**src/rtl/xdma_read_meta_manager_pkg.sv**
```systemverilog
// Shared xDMA read-side types.
//   id_t / len_t       default DMA ID and beat-length types
//   xdma_req_meta_t    per-request metadata queued on issue {dma_id, dma_length}
//   xdma_rd_state_e    read meta manager FSM states (IDLE, BUSY)
package xdma_read_meta_manager_pkg;

    typedef logic [3:0] id_t;
    typedef logic [3:0] len_t;

    typedef struct packed {
        id_t  dma_id;
        len_t dma_length;
    } xdma_req_meta_t;

    typedef enum logic {
        IDLE,
        BUSY
    } xdma_rd_state_e;

endpackage

```
**src/rtl/counter.sv**
```systemverilog
// Up counter with synchronous clear (clear has priority over enable).
//   clk_i, rst_ni   clock, asynchronous active-low reset
//   clear_i         reset count to 0
//   en_i            increment, modulo 2^WIDTH
//   q_o             current count
module counter #(
    parameter int unsigned WIDTH = 4
) (
    input  logic             clk_i,
    input  logic             rst_ni,
    input  logic             clear_i,
    input  logic             en_i,
    output logic [WIDTH-1:0] q_o
);

    always_ff @(posedge clk_i or negedge rst_ni) begin
        if (!rst_ni)      q_o <= '0;
        else if (clear_i) q_o <= '0;
        else if (en_i)    q_o <= q_o + 1'b1;
    end

endmodule

```
**src/rtl/fifo_v3.sv**
```systemverilog
// Small synchronous FIFO.
//   clk_i, rst_ni   clock, asynchronous active-low reset
//   data_i, push_i  write port; a push while full is dropped
//   data_o, pop_i   head of queue; a pop while empty is ignored
//   full_o          occupancy == DEPTH
//   usage_o         occupancy, 0..DEPTH
// With FALL_THROUGH set, an empty FIFO presents data_i on data_o in the
// same cycle and a simultaneous push+pop bypasses storage.
module fifo_v3 #(
    parameter bit          FALL_THROUGH = 1'b0,
    parameter int unsigned DATA_WIDTH   = 8,
    parameter int unsigned DEPTH        = 4,
    localparam int unsigned AddrW       = (DEPTH > 1) ? $clog2(DEPTH) : 1,
    localparam int unsigned CntW        = $clog2(DEPTH + 1)
) (
    input  logic                  clk_i,
    input  logic                  rst_ni,
    output logic                  full_o,
    output logic [CntW-1:0]       usage_o,
    input  logic [DATA_WIDTH-1:0] data_i,
    input  logic                  push_i,
    output logic [DATA_WIDTH-1:0] data_o,
    input  logic                  pop_i
);

    logic [DATA_WIDTH-1:0] mem_q [DEPTH];
    logic [AddrW-1:0]      rd_q, wr_q;
    logic [CntW-1:0]       cnt_q;
    logic                  empty, bypass, do_push, do_pop;

    assign empty   = (cnt_q == '0);
    assign full_o  = (cnt_q == CntW'(DEPTH));
    assign usage_o = cnt_q;
    assign bypass  = FALL_THROUGH && empty && push_i && pop_i;
    assign do_push = push_i && !full_o && !bypass;
    assign do_pop  = pop_i && !empty;
    assign data_o  = (FALL_THROUGH && empty) ? data_i : mem_q[rd_q];

    function automatic logic [AddrW-1:0] next_ptr(input logic [AddrW-1:0] p);
        return (p == AddrW'(DEPTH - 1)) ? '0 : p + 1'b1;
    endfunction

    always_ff @(posedge clk_i or negedge rst_ni) begin
        if (!rst_ni) begin
            rd_q  <= '0;
            wr_q  <= '0;
            cnt_q <= '0;
            for (int unsigned i = 0; i < DEPTH; i++) mem_q[i] <= '0;
        end else begin
            if (do_push) begin
                mem_q[wr_q] <= data_i;
                wr_q        <= next_ptr(wr_q);
            end
            if (do_pop) rd_q <= next_ptr(rd_q);
            if (do_push && !do_pop) cnt_q <= cnt_q + 1'b1;
            else if (!do_push && do_pop) cnt_q <= cnt_q - 1'b1;
        end
    end

endmodule

```
**src/rtl/xdma_read_meta_manager.sv**
```systemverilog
// xDMA read meta manager: queues {dma_id, dma_length} of issued reads and
// counts R-channel handshakes against the head request, pulsing done with
// the head's ID once all its beats have arrived.
//   read_req_meta_i/valid_i, read_req_ready_o   metadata push (ready = !full)
//   read_happening_i, read_last_i               R handshake and r.last
//   read_req_done_o, done_dma_id_o              registered completion pulse
//   cur_dma_id_o                                head ID while BUSY, else 0
//   outstanding_o                               FIFO occupancy
//   proto_err_o                                 sticky protocol error
// Optional: `define XDMA_READ_META_CHECK_EN adds proto_err_o and its checker;
// without it read_last_i is unused.
module xdma_read_meta_manager #(
    parameter type id_t                      = xdma_read_meta_manager_pkg::id_t,
    parameter type len_t                     = xdma_read_meta_manager_pkg::len_t,
    parameter type xdma_req_meta_t           = xdma_read_meta_manager_pkg::xdma_req_meta_t,
    parameter int unsigned NumOutstanding    = 4,
    parameter int unsigned LenWidth          = $bits(len_t),
    localparam int unsigned CntWidth         = $clog2(NumOutstanding + 1)
) (
    input  logic                               clk_i,
    input  logic                               rst_ni,
    input  logic [$bits(xdma_req_meta_t)-1:0]  read_req_meta_i,
    input  logic                               read_req_valid_i,
    output logic                               read_req_ready_o,
    input  logic                               read_happening_i,
    input  logic                               read_last_i,
    output logic                               read_req_done_o,
    output logic [$bits(id_t)-1:0]             done_dma_id_o,
    output logic [$bits(id_t)-1:0]             cur_dma_id_o,
    output logic [CntWidth-1:0]                outstanding_o
`ifdef XDMA_READ_META_CHECK_EN
   ,output logic                               proto_err_o
`endif
);

    import xdma_read_meta_manager_pkg::*;

    xdma_rd_state_e                  state_q, state_d;
    logic [$bits(xdma_req_meta_t)-1:0] head_raw;
    xdma_req_meta_t                  head;
    logic                            full, push, pop, busy, zero_len, completing, cnt_en;
    logic [CntWidth-1:0]             usage;
    logic [LenWidth-1:0]             beats_q, beats_inc;
    logic                            done_q;
    logic [$bits(id_t)-1:0]          done_id_q;

    fifo_v3 #(
        .FALL_THROUGH (1'b0),
        .DATA_WIDTH   ($bits(xdma_req_meta_t)),
        .DEPTH        (NumOutstanding)
    ) i_meta_fifo (
        .clk_i   (clk_i),
        .rst_ni  (rst_ni),
        .full_o  (full),
        .usage_o (usage),
        .data_i  (read_req_meta_i),
        .push_i  (push),
        .data_o  (head_raw),
        .pop_i   (pop)
    );

    counter #(
        .WIDTH (LenWidth)
    ) i_beat_counter (
        .clk_i   (clk_i),
        .rst_ni  (rst_ni),
        .clear_i (pop),
        .en_i    (cnt_en),
        .q_o     (beats_q)
    );

    assign head       = head_raw;
    assign busy       = (state_q == BUSY);
    assign push       = read_req_valid_i && !full;
    assign beats_inc  = beats_q + 1'b1;
    assign zero_len   = (head.dma_length == '0);
    assign completing = read_happening_i && (beats_inc == head.dma_length);
    // A zero-length head retires immediately; beats in that cycle are not its own.
    assign pop        = busy && (zero_len || completing);
    assign cnt_en     = busy && read_happening_i && !pop;

    always_comb begin
        state_d = state_q;
        unique case (state_q)
            IDLE:    if (push) state_d = BUSY;
            BUSY:    if (pop && !push && (usage == CntWidth'(1))) state_d = IDLE;
            default: state_d = IDLE;
        endcase
    end

    always_ff @(posedge clk_i or negedge rst_ni) begin
        if (!rst_ni) begin
            state_q   <= IDLE;
            done_q    <= 1'b0;
            done_id_q <= '0;
        end else begin
            state_q   <= state_d;
            done_q    <= pop;
            done_id_q <= pop ? head.dma_id : '0;
        end
    end

    assign read_req_ready_o = !full;
    assign outstanding_o    = usage;
    assign cur_dma_id_o     = busy ? head.dma_id : '0;
    assign read_req_done_o  = done_q;
    assign done_dma_id_o    = done_id_q;

`ifdef XDMA_READ_META_CHECK_EN
    logic err_q;
    always_ff @(posedge clk_i or negedge rst_ni) begin
        if (!rst_ni) begin
            err_q <= 1'b0;
        end else if ((read_happening_i && !busy) ||
                     (read_happening_i && busy && !zero_len && (read_last_i != completing))) begin
            err_q <= 1'b1;
        end
    end
    assign proto_err_o = err_q;
`else
    logic unused_read_last;
    assign unused_read_last = read_last_i;
`endif

endmodule

```
**config.mk**
```make
export PLATFORM = asap7
export DESIGN_NAME = xdma_read_meta_manager
export DESIGN_NICKNAME = d
export VERILOG_FILES = /design/src/rtl/xdma_read_meta_manager_pkg.sv /design/src/rtl/counter.sv /design/src/rtl/fifo_v3.sv /design/src/rtl/xdma_read_meta_manager.sv
export SDC_FILE = /design/constraint.sdc
export NUM_CORES = 1
export LEC_CHECK = 0
export BUFFER_PORTS_ARGS = -buffer_cell BUFx2_ASAP7_75t_R
export CAP_MARGIN = 40
export CORE_UTILIZATION = 55
export CORNER = BC
export CTS_BUF_LIST = BUFx2_ASAP7_75t_R
export CTS_CLUSTER_DIAMETER = 20
export DETAILED_ROUTE_END_ITERATION = 10
export GPL_ROUTABILITY_DRIVEN = 0
export HOLD_SLACK_MARGIN = 15.0
export PLACE_DENSITY = 0.83
export SYNTH_ARGS = -nofsm -noshare
export SYNTH_HDL_FRONTEND = slang
export SYNTH_HIERARCHICAL = 1
export SYNTH_MINIMUM_KEEP_SIZE = 0
export SYNTH_SLANG_ARGS = --single-unit
export TNS_END_PERCENT = 10
```
**constraint.sdc**
```tcl
# times in ps, capacitances in fF
create_clock -name clk_i -period 450 [get_ports clk_i]
set_input_delay 67.5 -clock clk_i [delete_from_list [all_inputs] [get_ports clk_i]]
set_output_delay 67.5 -clock clk_i [all_outputs]
set_load 2 [all_outputs]
```
==> key figures, run 1 <==
Outcome
  • Status: complete, no violations

STA
  • Setup TNS: 0 ps
  • Final Hold Viols: 0
  • Least-Margin Pin Slew: roughly 160 ps
  • Slew Limit Headroom: 0.499
  • Period utilization: 0.895
  • Skew final: 3.98 ps
  • RSZ-0062 raised after global routing: false
  • Fmax: around 2500 MHz
  • Max Slew Vio Count: 0
  • Final Critical Period: 403 ps
  • Endpoints failing setup: 0

Global routing
  • Total congestion overflow: 0
  • Gr usage total: 0.0810
  • First-pass GRT wire length: between 1000 and 1500 um
  • Vias in the first global route: approximately 2700
  • Largest net degree at the start of global routing: 50

Clock tree
  • Clock Sinks: 49
  • Setup bufs post-CTS: 0
  • Max clock buf depth: 2
  • CTS tree: done
  • # H-tree levels: 2
  • Clock Latency Late Sink: roughly 42 ps
  • CTS Buf Count: 5
  • Clock root buffer: BUFx2
  • Hold Buf Count CTS: 0
  • Worst-path clk slew: approximately 33 ps
  • Post-cts resize count: 0

Place
  • Placed instance area: 47.0 um^2
  • IO buf count: 24
  • Placed Instances: 435
  • Hpwl dp: ~500 um

Synthesis
  • Synth cell types: 38
  • Cell count after synthesis: approximately 310
  • Synthesized area: 42.8 um^2
  • Synth area leader: DFFASRHQNx1
  • Synth top area share: 0.434
  • Top cells by count, synth: 50 x INVx1, 49 x DFFASRHQNx1, 36 x AO21x1
  • Seq/Total Area, Yosys: 0.434
  • Ys async rst share: 1.00
  • Avg Cell Area, Syn: about 0.14 um^2
  • Largest cells by area after synthesis: DFFASRHQNx1 43%, AO21x1 7.4%, OA21x2 6.9%, NAND2x1 5.5%, INVx1 5.1%
  • Top_reg_cell synth: DFFASRHQNx1
  • Synth warn: 34
  • Most frequent cell after synthesis: INVx1
  • Number of synthesized register bits: 49

Power and ir drop
  • Power Density: 23500 nW/um^2
  • Leakage: around 23 nW
  • Internal power: around 650 uW
  • Clock network fraction of design power: 0.066
  • Seq pwr share: 0.299
  • Logic pwr share: 0.636
  • Maximum vdd drop: between 4000 and 5000 uV
  • Sw Share: 0.421
  • Net Sw Power: around 470 uW

Detailed routing
  • DRT Pass-1 Iters: 4
  • WL M4: about 67 um
  • Residual DRC: 0
  • Top Metal Used: M5
  • Wirelength per Cell: between 1.5 and 2 um
  • Wl on M2: 264 um
  • Vias/cell: 6.62
  • ANT nets after route: 0
  • Total number of vias: approximately 2900
  • Drt initial violations: 54
  • DRT Wirelength: ~730 um
  • M3 Wirelength: 382 um

Critical path
  • Worst Setup End Kind: register
  • Critical-path top delay cell: DFFASRHQNx1
  • Crit-path max cell delay: about 47 ps
  • Crit-path max FO: 34
  • CP Class: reg -> reg
  • Req. time, crit path: 483 ps
  • Startpoint type of the worst setup path: register
  • Buf/Inv on CP: 2
  • Critical path cell sequence: BUFx6f > NAND2x1 > OA21x2 > AO21x1 > XNOR2x2 > NAND3x1 > AOI221x1 > AO32x1 > INVx1 > AO21x1 > AND2x2 > FAx1 > OA21x2 > OA21x2 > OA21x2 > OA22x2
  • Critical path's top delay family: compound AO/OA/AOI/OAI gates
  • Critical Path AT: about 440 ps
  • CP most frequent cell: OA21x2

Final layout
  • Post-Layout Cell Count: roughly 440
  • Share of cells above drive strength 1: 0.301
  • Final core occ: 0.629
  • Final instance area: ~48 um^2
  • Ant. Diodes: 0
  • Final net count: between 300 and 400
  • Fill cells: between 300 and 400
  • Syn-to-layout area delta: 11.1%

Die
  • Die Y: 10.8 um
  • Core Area: 75.6 um^2
  • Io pins: 26
  • Initial core utilization: 0.567
  • Die ar.: 117 um^2
  • Rows: 32
  • Die W: about 11 um

Worst hold path
  • HP Class: in -> reg

Run
  • Max-Cap Viols: 0
cells in the final DEF, fill, tap and decap left out, drive strengths merged, types with 2 or more instances in the layout:
master	count
AND3	21
OR2	3
AO221	2
OR4	3
NAND2	30
OR3	3
OA31	3
OA21	29
AO32	5
DFFASRHQN	49
BUF	31
OA22	2
INV	55
NOR2	10
TIEHI	49
OAI21	2
OA211	12
XNOR2	7
AO21	38
AND2	14
metrics by stage:
| stage | worst slack [ps] | total power [mW] | hold slack [ps] |
|---|---|---|---|
| global placement | 58.2 | 1.03 | 47.4 |
| global route | 34.9 | 1.16 | 35.3 |
| floorplan | 37.7 | 0.991 | 46.4 |
| CTS | 52.0 | 1.12 | 36.9 |
| detailed placement | 54.8 | 1.05 | 47.8 |
| finish | 47.4 | 1.12 | 37.7 |
cell type report:
type,instances,area (um^2),area share
Clock buffer,5,0.365,0.00766
Multi-Input combinational cell,195,20.1,0.423
Tie cell,49,2.14,0.0451
Sequential cell,49,18.6,0.391
Inverter,52,2.30,0.0484
Clock inverter,3,0.219,0.00460
Timing Repair Buffer,26,1.98,0.0417
Tap cell,64,1.87,0.0392
sequential cells by signal (all words and copies together), names as in the netlist:
| signal | count |
|---|---|
| i_meta_fifo/mem_q | 32 |
| done_dma_id_o | 4 |
| i_beat_counter/q_o | 4 |
| i_meta_fifo/usage_o | 3 |
| i_meta_fifo/rd_q | 2 |
| i_meta_fifo/wr_q | 2 |
| busy | 1 |
| read_req_done_o | 1 |
kinds of logic (layout without fill, tap and decap cells):
logic type	count (synthesis)	count (layout)	synth area share
AO/OA/AOI/OAI	97	97	0.242
adder cells (fa/ha/maj)	1	1	0.00477
buffers and inverters	66	86	0.0936
other	3	49	0.00306
AND/OR/NAND/NOR	89	89	0.192
XOR/XNOR	8	8	0.0300
flip-flops	49	49	0.434
metal layers:
layer | vias up | global-route usage
M7 | - | 0
M6 | 0 | 0
M5 | 0 | 0.0200
M4 | 16 | 0.0200
M3 | 164 | 0.172
M2 | 1631 | 0.181
M1 | 1120 | -
power groups by stage:
stage,clock network [mW],logic [mW],registers [mW]
4_1_cts,0.0747,0.710,0.334
3_3_place_gp,0,0.697,0.337
3_5_place_dp,0,0.708,0.339
5_1_grt,0.0792,0.741,0.339
2_1_floorplan,0,0.670,0.321
6_report,0.0737,0.711,0.334
worst register-to-register path: stages, from the launching register on:
cell	delay (ps)
DFFASRHQNx1	47
BUFx6f	22
NAND2x1	28
OA21x2	18
AO21x1	17
XNOR2x2	28
NAND3x1	15
AOI221x1	27
AO32x1	30
INVx1	13
AO21x1	19
AND2x2	19
FAx1	43
OA21x2	21
OA21x2	16
OA21x2	15
OA22x2	16
path summary, 6_finish.rpt:
check	depth (start not counted)	slack, ps	endpoint	from
max in group asynchronous	1	365	done_dma_id_o[1]	rst_ni
min in group asynchronous	1	50	i_meta_fifo/mem_q[1]	rst_ni
hold / removal	2	38	i_meta_fifo/mem_q[0]	read_req_meta_i[0]
setup reg to reg	16	47	i_meta_fifo/usage_o[1]	i_meta_fifo/rd_q[0]
hold reg to reg	2	49	i_meta_fifo/mem_q[17]	i_meta_fifo/mem_q[17]
setup / recovery	16	47	i_meta_fifo/usage_o[1]	i_meta_fifo/rd_q[0]
Note: power is estimated with default switching activity, not from simulation.
==> run 2, diff against run 1 <==
Clock period 450 ps to 470 ps, I/O delays scaled along.
==> run 2 against run 1 <==
First-iteration DRC count grew 35%. Final cell count increased by 0.23%. Setup slack improved by 11 ps. Global-route usage up 0.26 points. Maximum frequency shrank 2.1%. Clock-buffer cell count rose by 1. Power decreased by 3.6%. Worst hold slack improved by 3.3 ps. Routed wire length up 4.0%. Sequential share of layout area about the same. Clock power shrank 0.7%.
==> key figures, run 2 (synthesized netlist as in run 1, its figures left out) <==
Detailed routing
  • Total number of vias: approximately 2900
  • Drt initial violations: 73
  • Wirelength per Cell: 1.71 um
  • Residual DRC: 0
  • DRT Pass-1 Iters: 4
  • DRT Wirelength: between 700 and 800 um
  • ANT nets after route: 0
  • Vias/cell: 6.56

Power and ir drop
  • Seq pwr share: 0.297
  • Maximum vdd drop: 4970 uV
  • Clock network fraction of design power: 0.068
  • Leakage: between 20 and 25 nW
  • Sw Share: 0.423
  • Power Density: around 23000 nW/um^2
  • Logic pwr share: 0.635
  • Internal power: between 600 and 700 uW
  • Net Sw Power: 456 uW

Die
  • Io pins: 26
  • Core Area: between 70 and 80 um^2
  • Die ar.: approximately 120 um^2
  • Die W: ~11 um
  • Rows: 32
  • Die Y: 10.8 um
  • Initial core utilization: 0.567

Final layout
  • Reg with most FFs: i_meta_fifo/mem_q
  • Ant. Diodes: 0
  • Max reg flops: 32
  • Commonest non-fill, non-tap cell in the layout: INVx1
  • Final core occ: 0.630
  • Commonest non-fill, non-tap cells in the layout: 50 x INVx1, 49 x DFFASRHQNx1, 49 x TIEHIx1
  • Final net count: around 390
  • Share of cells above drive strength 1: 0.303
  • Syn-to-layout area delta: 11.2%
  • Post-Layout Cell Count: 444

Place
  • Hpwl dp: around 550 um
  • IO buf count: 24
  • Placed Instances: about 440

Critical path
  • Startpoint type of the worst setup path: register
  • Crit-path max FO: 22
  • Critical Path AT: 445 ps
  • CP Class: reg -> reg
  • FF-to-FF path depth: 16
  • R2r startpoint: i_meta_fifo/rd_q[0]
  • Req. time, crit path: approximately 500 ps
  • Worst Setup End Kind: register
  • Reg2reg end: i_meta_fifo/usage_o[1]
  • Reg2Reg Setup Slack: 59 ps

Clock tree
  • Clock Latency Late Sink: around 43 ps
  • Worst-path clk slew: approximately 34 ps
  • CTS tree: done
  • CTS Buf Count: 5
  • Setup bufs post-CTS: 0
  • # H-tree levels: 2
  • Clock root buffer: BUFx2
  • Clock Sinks: around 50
  • Post-cts resize count: 0
  • Max clock buf depth: 2
  • Hold Buf Count CTS: 0

STA
  • Least-Margin Pin Slew: around 170 ps
  • Final hold slack: ~41 ps
  • Endpoints failing setup: 0
  • Max Slew Vio Count: 0
  • Skew final: about 4.3 ps
  • Fmax: 2430 MHz
  • RSZ-0062 raised after global routing: false
  • Slew Limit Headroom: 0.471
  • Final Hold Viols: 0
  • Final Critical Period: ~410 ps
  • Setup TNS: 0 ps
  • Period utilization: 0.875

Worst hold path
  • Hold path endpoint: i_meta_fifo/mem_q[2]
  • Worst hold path stage count: 2
  • HP Class: in -> reg
  • HP Start: read_req_meta_i[2]

Global routing
  • First-pass GRT wire length: between 1000 and 1500 um
  • Total congestion overflow: 0
  • Vias in the first global route: around 2800
  • Gr usage total: 0.0836
  • Largest net degree at the start of global routing: 50

Run
  • Max-Cap Viols: 0

Outcome
  • Status: complete, no violations
run 2: cell count changes in the layout (fill, tap and decap cells not counted), sizes merged:
cell | previous run | this run
INV | 55 | 54
BUF | 31 | 33
run 2: metrics by stage:
| stage | worst slack [ps] | cell area, um^2 | total power [mW] |
|---|---|---|---|
| floorplan | 57.7 | 44.8 | 0.949 |
| global placement | 71.7 | 47.0 | 0.993 |
| detailed placement | 65.5 | 47.0 | 1.01 |
| CTS | 62.5 | 47.6 | 1.08 |
| global route | 46.6 | 47.6 | 1.12 |
| finish | 58.7 | 47.6 | 1.08 |
run 2: area by class of cell:
class	instances	area, um^2
Clock buffer	6	0.437
Clock inverter	2	0.175
Fill cell	415	28.0
Inverter	52	2.30
Multi-Input combinational cell	195	20.1
Sequential cell	49	18.6
Tap cell	64	1.87
Tie cell	49	2.14
Timing Repair Buffer	27	2.01
run 2: power by group through the flow:
| stage | clock [mW] | sequential [mW] | combinational, mW |
|---|---|---|---|
| 2_1_floorplan | 0 | 0.307 | 0.642 |
| 3_3_place_gp | 0 | 0.323 | 0.669 |
| 3_5_place_dp | 0 | 0.326 | 0.681 |
| 4_1_cts | 0.0739 | 0.320 | 0.683 |
| 5_1_grt | 0.0783 | 0.325 | 0.712 |
| 6_report | 0.0732 | 0.320 | 0.685 |
run 2: worst max-delay path by stage:
stage	startpoint	end	slack, ps
after floorplan	i_meta_fifo/rd_q[0]	i_meta_fifo/usage_o[1]	58
after global placement	i_meta_fifo/rd_q[0]	i_meta_fifo/usage_o[1]	72
after detailed placement	i_meta_fifo/rd_q[0]	i_meta_fifo/usage_o[1]	66
after CTS	i_meta_fifo/rd_q[0]	i_meta_fifo/usage_o[1]	63
after global routing	i_meta_fifo/rd_q[0]	i_meta_fifo/usage_o[1]	47
final	i_meta_fifo/rd_q[0]	i_meta_fifo/usage_o[1]	59
run 2: critical path, stage by stage, from the launching register on:
cell         delay (ps)
DFFASRHQNx1          48
BUFx3                29
NAND2x1              17
OA21x2               18
AO21x1               18
XNOR2x2              28
NAND3x1              15
AOI221x1             27
AO32x1               30
INVx1                12
AO21x1               20
AND2x2               19
FAx1                 44
OA21x2               21
OA21x2               16
OA21x2               15
OA22x2               16
run 2: layer usage:
metal  track usage  share of wire  up-vias  wire length, um
M7               0              0        -                0
M6               0              0        0                0
M5          0.0219          0.022        0               17
M4          0.0196          0.090       17               68
M3           0.185           0.54      177              410
M2           0.178           0.34     1595              261
M1               -              -     1122                -
==> run 3, diff against run 2 <==
Settings changed: ABC_AREA from default to 1, CORE_ASPECT_RATIO from default to 2.
==> run 3 against run 2 <==
Final area fell by 1.5%. Maximum frequency rose by 3.3%. Global-route usage fell by 0.60 points. Critical path type unchanged. Clock skew fell by 0.27 ps. Setup slack improved by 13 ps.
==> key figures, run 3 <==
STA
  • Skew final: just over 4 ps
  • Final Critical Period: 398 ps
  • Slew Limit Headroom: 0.487
  • Final Hold Viols: 0
  • Fmax: 2510 MHz
  • Period utilization: 0.847
  • Endpoints failing setup: 0
  • RSZ-0062 raised after global routing: false
  • Least-Margin Pin Slew: about 160 ps
  • Max Slew Vio Count: 0
  • Setup TNS: 0 ps

Synthesis
  • Synth top area share: 0.457
  • Top cells by count, synth: 68 x AO21x1, 49 x DFFASRHQNx1, 44 x OAI21x1
  • Synth area leader: DFFASRHQNx1
  • Synth cell types: 29
  • Avg Cell Area, Syn: 0.144 um^2
  • Seq/Total Area, Yosys: 0.457
  • Most frequent cell after synthesis: AO21x1
  • Cell count after synthesis: roughly 280
  • Number of synthesized register bits: 49
  • Largest cells by area after synthesis: DFFASRHQNx1 46%, AO21x1 15%, OAI21x1 13%, INVx1 3.4%, NAND2x1 3.2%
  • Top_reg_cell synth: DFFASRHQNx1
  • Synthesized area: ~41 um^2
  • Ys async rst share: 1.00
  • Synth warn: 34

Clock tree
  • Clock Latency Late Sink: about 41 ps
  • Clock Sinks: about 50
  • Worst-path clk slew: 30 ps
  • Clock root buffer: BUFx2
  • Hold Buf Count CTS: 0
  • CTS Buf Count: 5
  • Post-cts resize count: 0
  • Max clock buf depth: 2
  • CTS tree: done
  • Setup bufs post-CTS: 0
  • # H-tree levels: 2

Die
  • Rows: 44
  • Die W: around 8 um
  • Die Y: ~14 um
  • Core Area: 71.9 um^2
  • Initial core utilization: 0.566
  • Io pins: 26
  • Die ar.: between 100 and 150 um^2

Detailed routing
  • ANT nets after route: 0
  • Wirelength per Cell: 1.54 um
  • WL M4: ~46 um
  • Vias/cell: 5.81
  • Residual DRC: 0
  • DRT Pass-1 Iters: 2
  • Drt initial violations: 63
  • DRT Wirelength: around 700 um
  • Wl on M2: a little under 200 um
  • Total number of vias: roughly 2600
  • M3 Wirelength: between 400 and 500 um

Global routing
  • Largest net degree at the start of global routing: 50
  • First-pass GRT wire length: 1100 um
  • Gr usage total: 0.0776
  • Vias in the first global route: roughly 2500
  • Total congestion overflow: 0

Place
  • Hpwl dp: 520 um
  • IO buf count: 24
  • Placed Instances: 433

Critical path
  • Crit path from: i_meta_fifo/rd_q[0]
  • Startpoint type of the worst setup path: register
  • Crit-path max FO: 16
  • R2r startpoint: i_meta_fifo/rd_q[0]
  • Req. time, crit path: approximately 500 ps
  • Critical Path AT: between 400 and 500 ps
  • CP Class: reg -> reg
  • Worst Setup End Kind: register
  • FF-to-FF path depth: 18

Worst hold path
  • HP Class: reg -> reg
  • HP Start: i_meta_fifo/mem_q[4]
  • Worst hold path stage count: 2

Final layout
  • Commonest non-fill, non-tap cell in the layout: AO21x1
  • Syn-to-layout area delta: 15.4%
  • Fill cells: between 400 and 500
  • Final core occ: 0.653
  • Ant. Diodes: 0
  • Commonest non-fill, non-tap cells in the layout: 68 x AO21x1, 49 x DFFASRHQNx1, 49 x TIEHIx1
  • Max reg flops: 32
  • Post-Layout Cell Count: between 400 and 500
  • Final net count: around 370
  • Reg with most FFs: i_meta_fifo/mem_q
  • Share of cells above drive strength 1: 0.215

Power and ir drop
  • Power Density: approximately 23000 nW/um^2
  • Leakage: ~20 nW
  • Maximum vdd drop: 4110 uV

Run
  • Max-Cap Viols: 0

Outcome
  • Status: complete, no violations
run 3: worst paths after layout:
check | endpoint | slack (ps)
max | i_meta_fifo/usage_o[2] | 72
max reg2reg | i_meta_fifo/usage_o[2] | 72
min reg2reg | i_meta_fifo/mem_q[4] | 46
max in group asynchronous | i_meta_fifo/mem_q[26] | 381
min | i_meta_fifo/mem_q[4] | 46
min in group asynchronous | i_beat_counter/q_o[0] | 52
run 3: kinds of logic (layout without fill, tap and decap cells):
group | after synthesis | in the layout | share of synthesized area
compound gates | 116 | 116 | 0.285
xor+xnor | 10 | 10 | 0.0398
fa+ha+maj | 1 | 1 | 0.00502
buf+inv | 48 | 73 | 0.0664
flops | 49 | 49 | 0.457
other cells | 3 | 49 | 0.00323
simple gates | 55 | 55 | 0.144
run 3: area by class of cell:
cell class | count | area [um^2] | share of cell area
clock buffers | 8 | 0.583 | 0.0124
inverters | 39 | 1.87 | 0.0398
multi-input cells | 182 | 19.2 | 0.410
flip-flops and latches | 49 | 18.6 | 0.396
well taps | 88 | 2.57 | 0.0547
tie cells | 49 | 2.14 | 0.0457
repair buffers | 26 | 1.92 | 0.0410
run 3: stage by stage:
step | setup slack [ps] | total power [mW] | area, um^2 | hold slack (ps)
after global placement | 80.0 | 0.993 | 46.3 | 45.5
after detailed placement | 73.6 | 1.00 | 46.3 | 45.7
after CTS | 71.1 | 1.07 | 46.9 | 46.3
final | 71.7 | 1.07 | 46.9 | 46.4
after floorplan | 83.4 | 0.932 | 42.6 | 43.6
after global routing | 58.0 | 1.10 | 46.9 | 44.9
run 3: power breakdown:
part           internal [mW]  switching, mW  leakage [nW]
sequential             0.262         0.0660          5.61
combinational          0.301          0.367          13.7
clock                 0.0225         0.0460         0.348
run 3: critical path: stages, from the launching register on:
cell and delay, ps:
DFFASRHQNx1 47, INVx1 37, AO21x1 28, AO21x1 17, NAND2x1 18, AND2x2 20, OAI21x1 8, NAND2x1 13
OAI21x1 10, OAI21x1 24, AND2x2 27, OAI21x1 22, INVx1 17, NOR2x1 12, FAx1 27, INVx1 14
OAI21x1 8, NAND2x1 8, XOR2x2 24
run 3: routing by layer:
metal,GRT usage,up-vias,part of all wire
M4,0.0168,24,0.068
M5,0.0293,0,0.035
M1,-,1007,-
M7,0,-,0
M6,0,0,0
M2,0.125,1418,0.28
M3,0.200,113,0.61
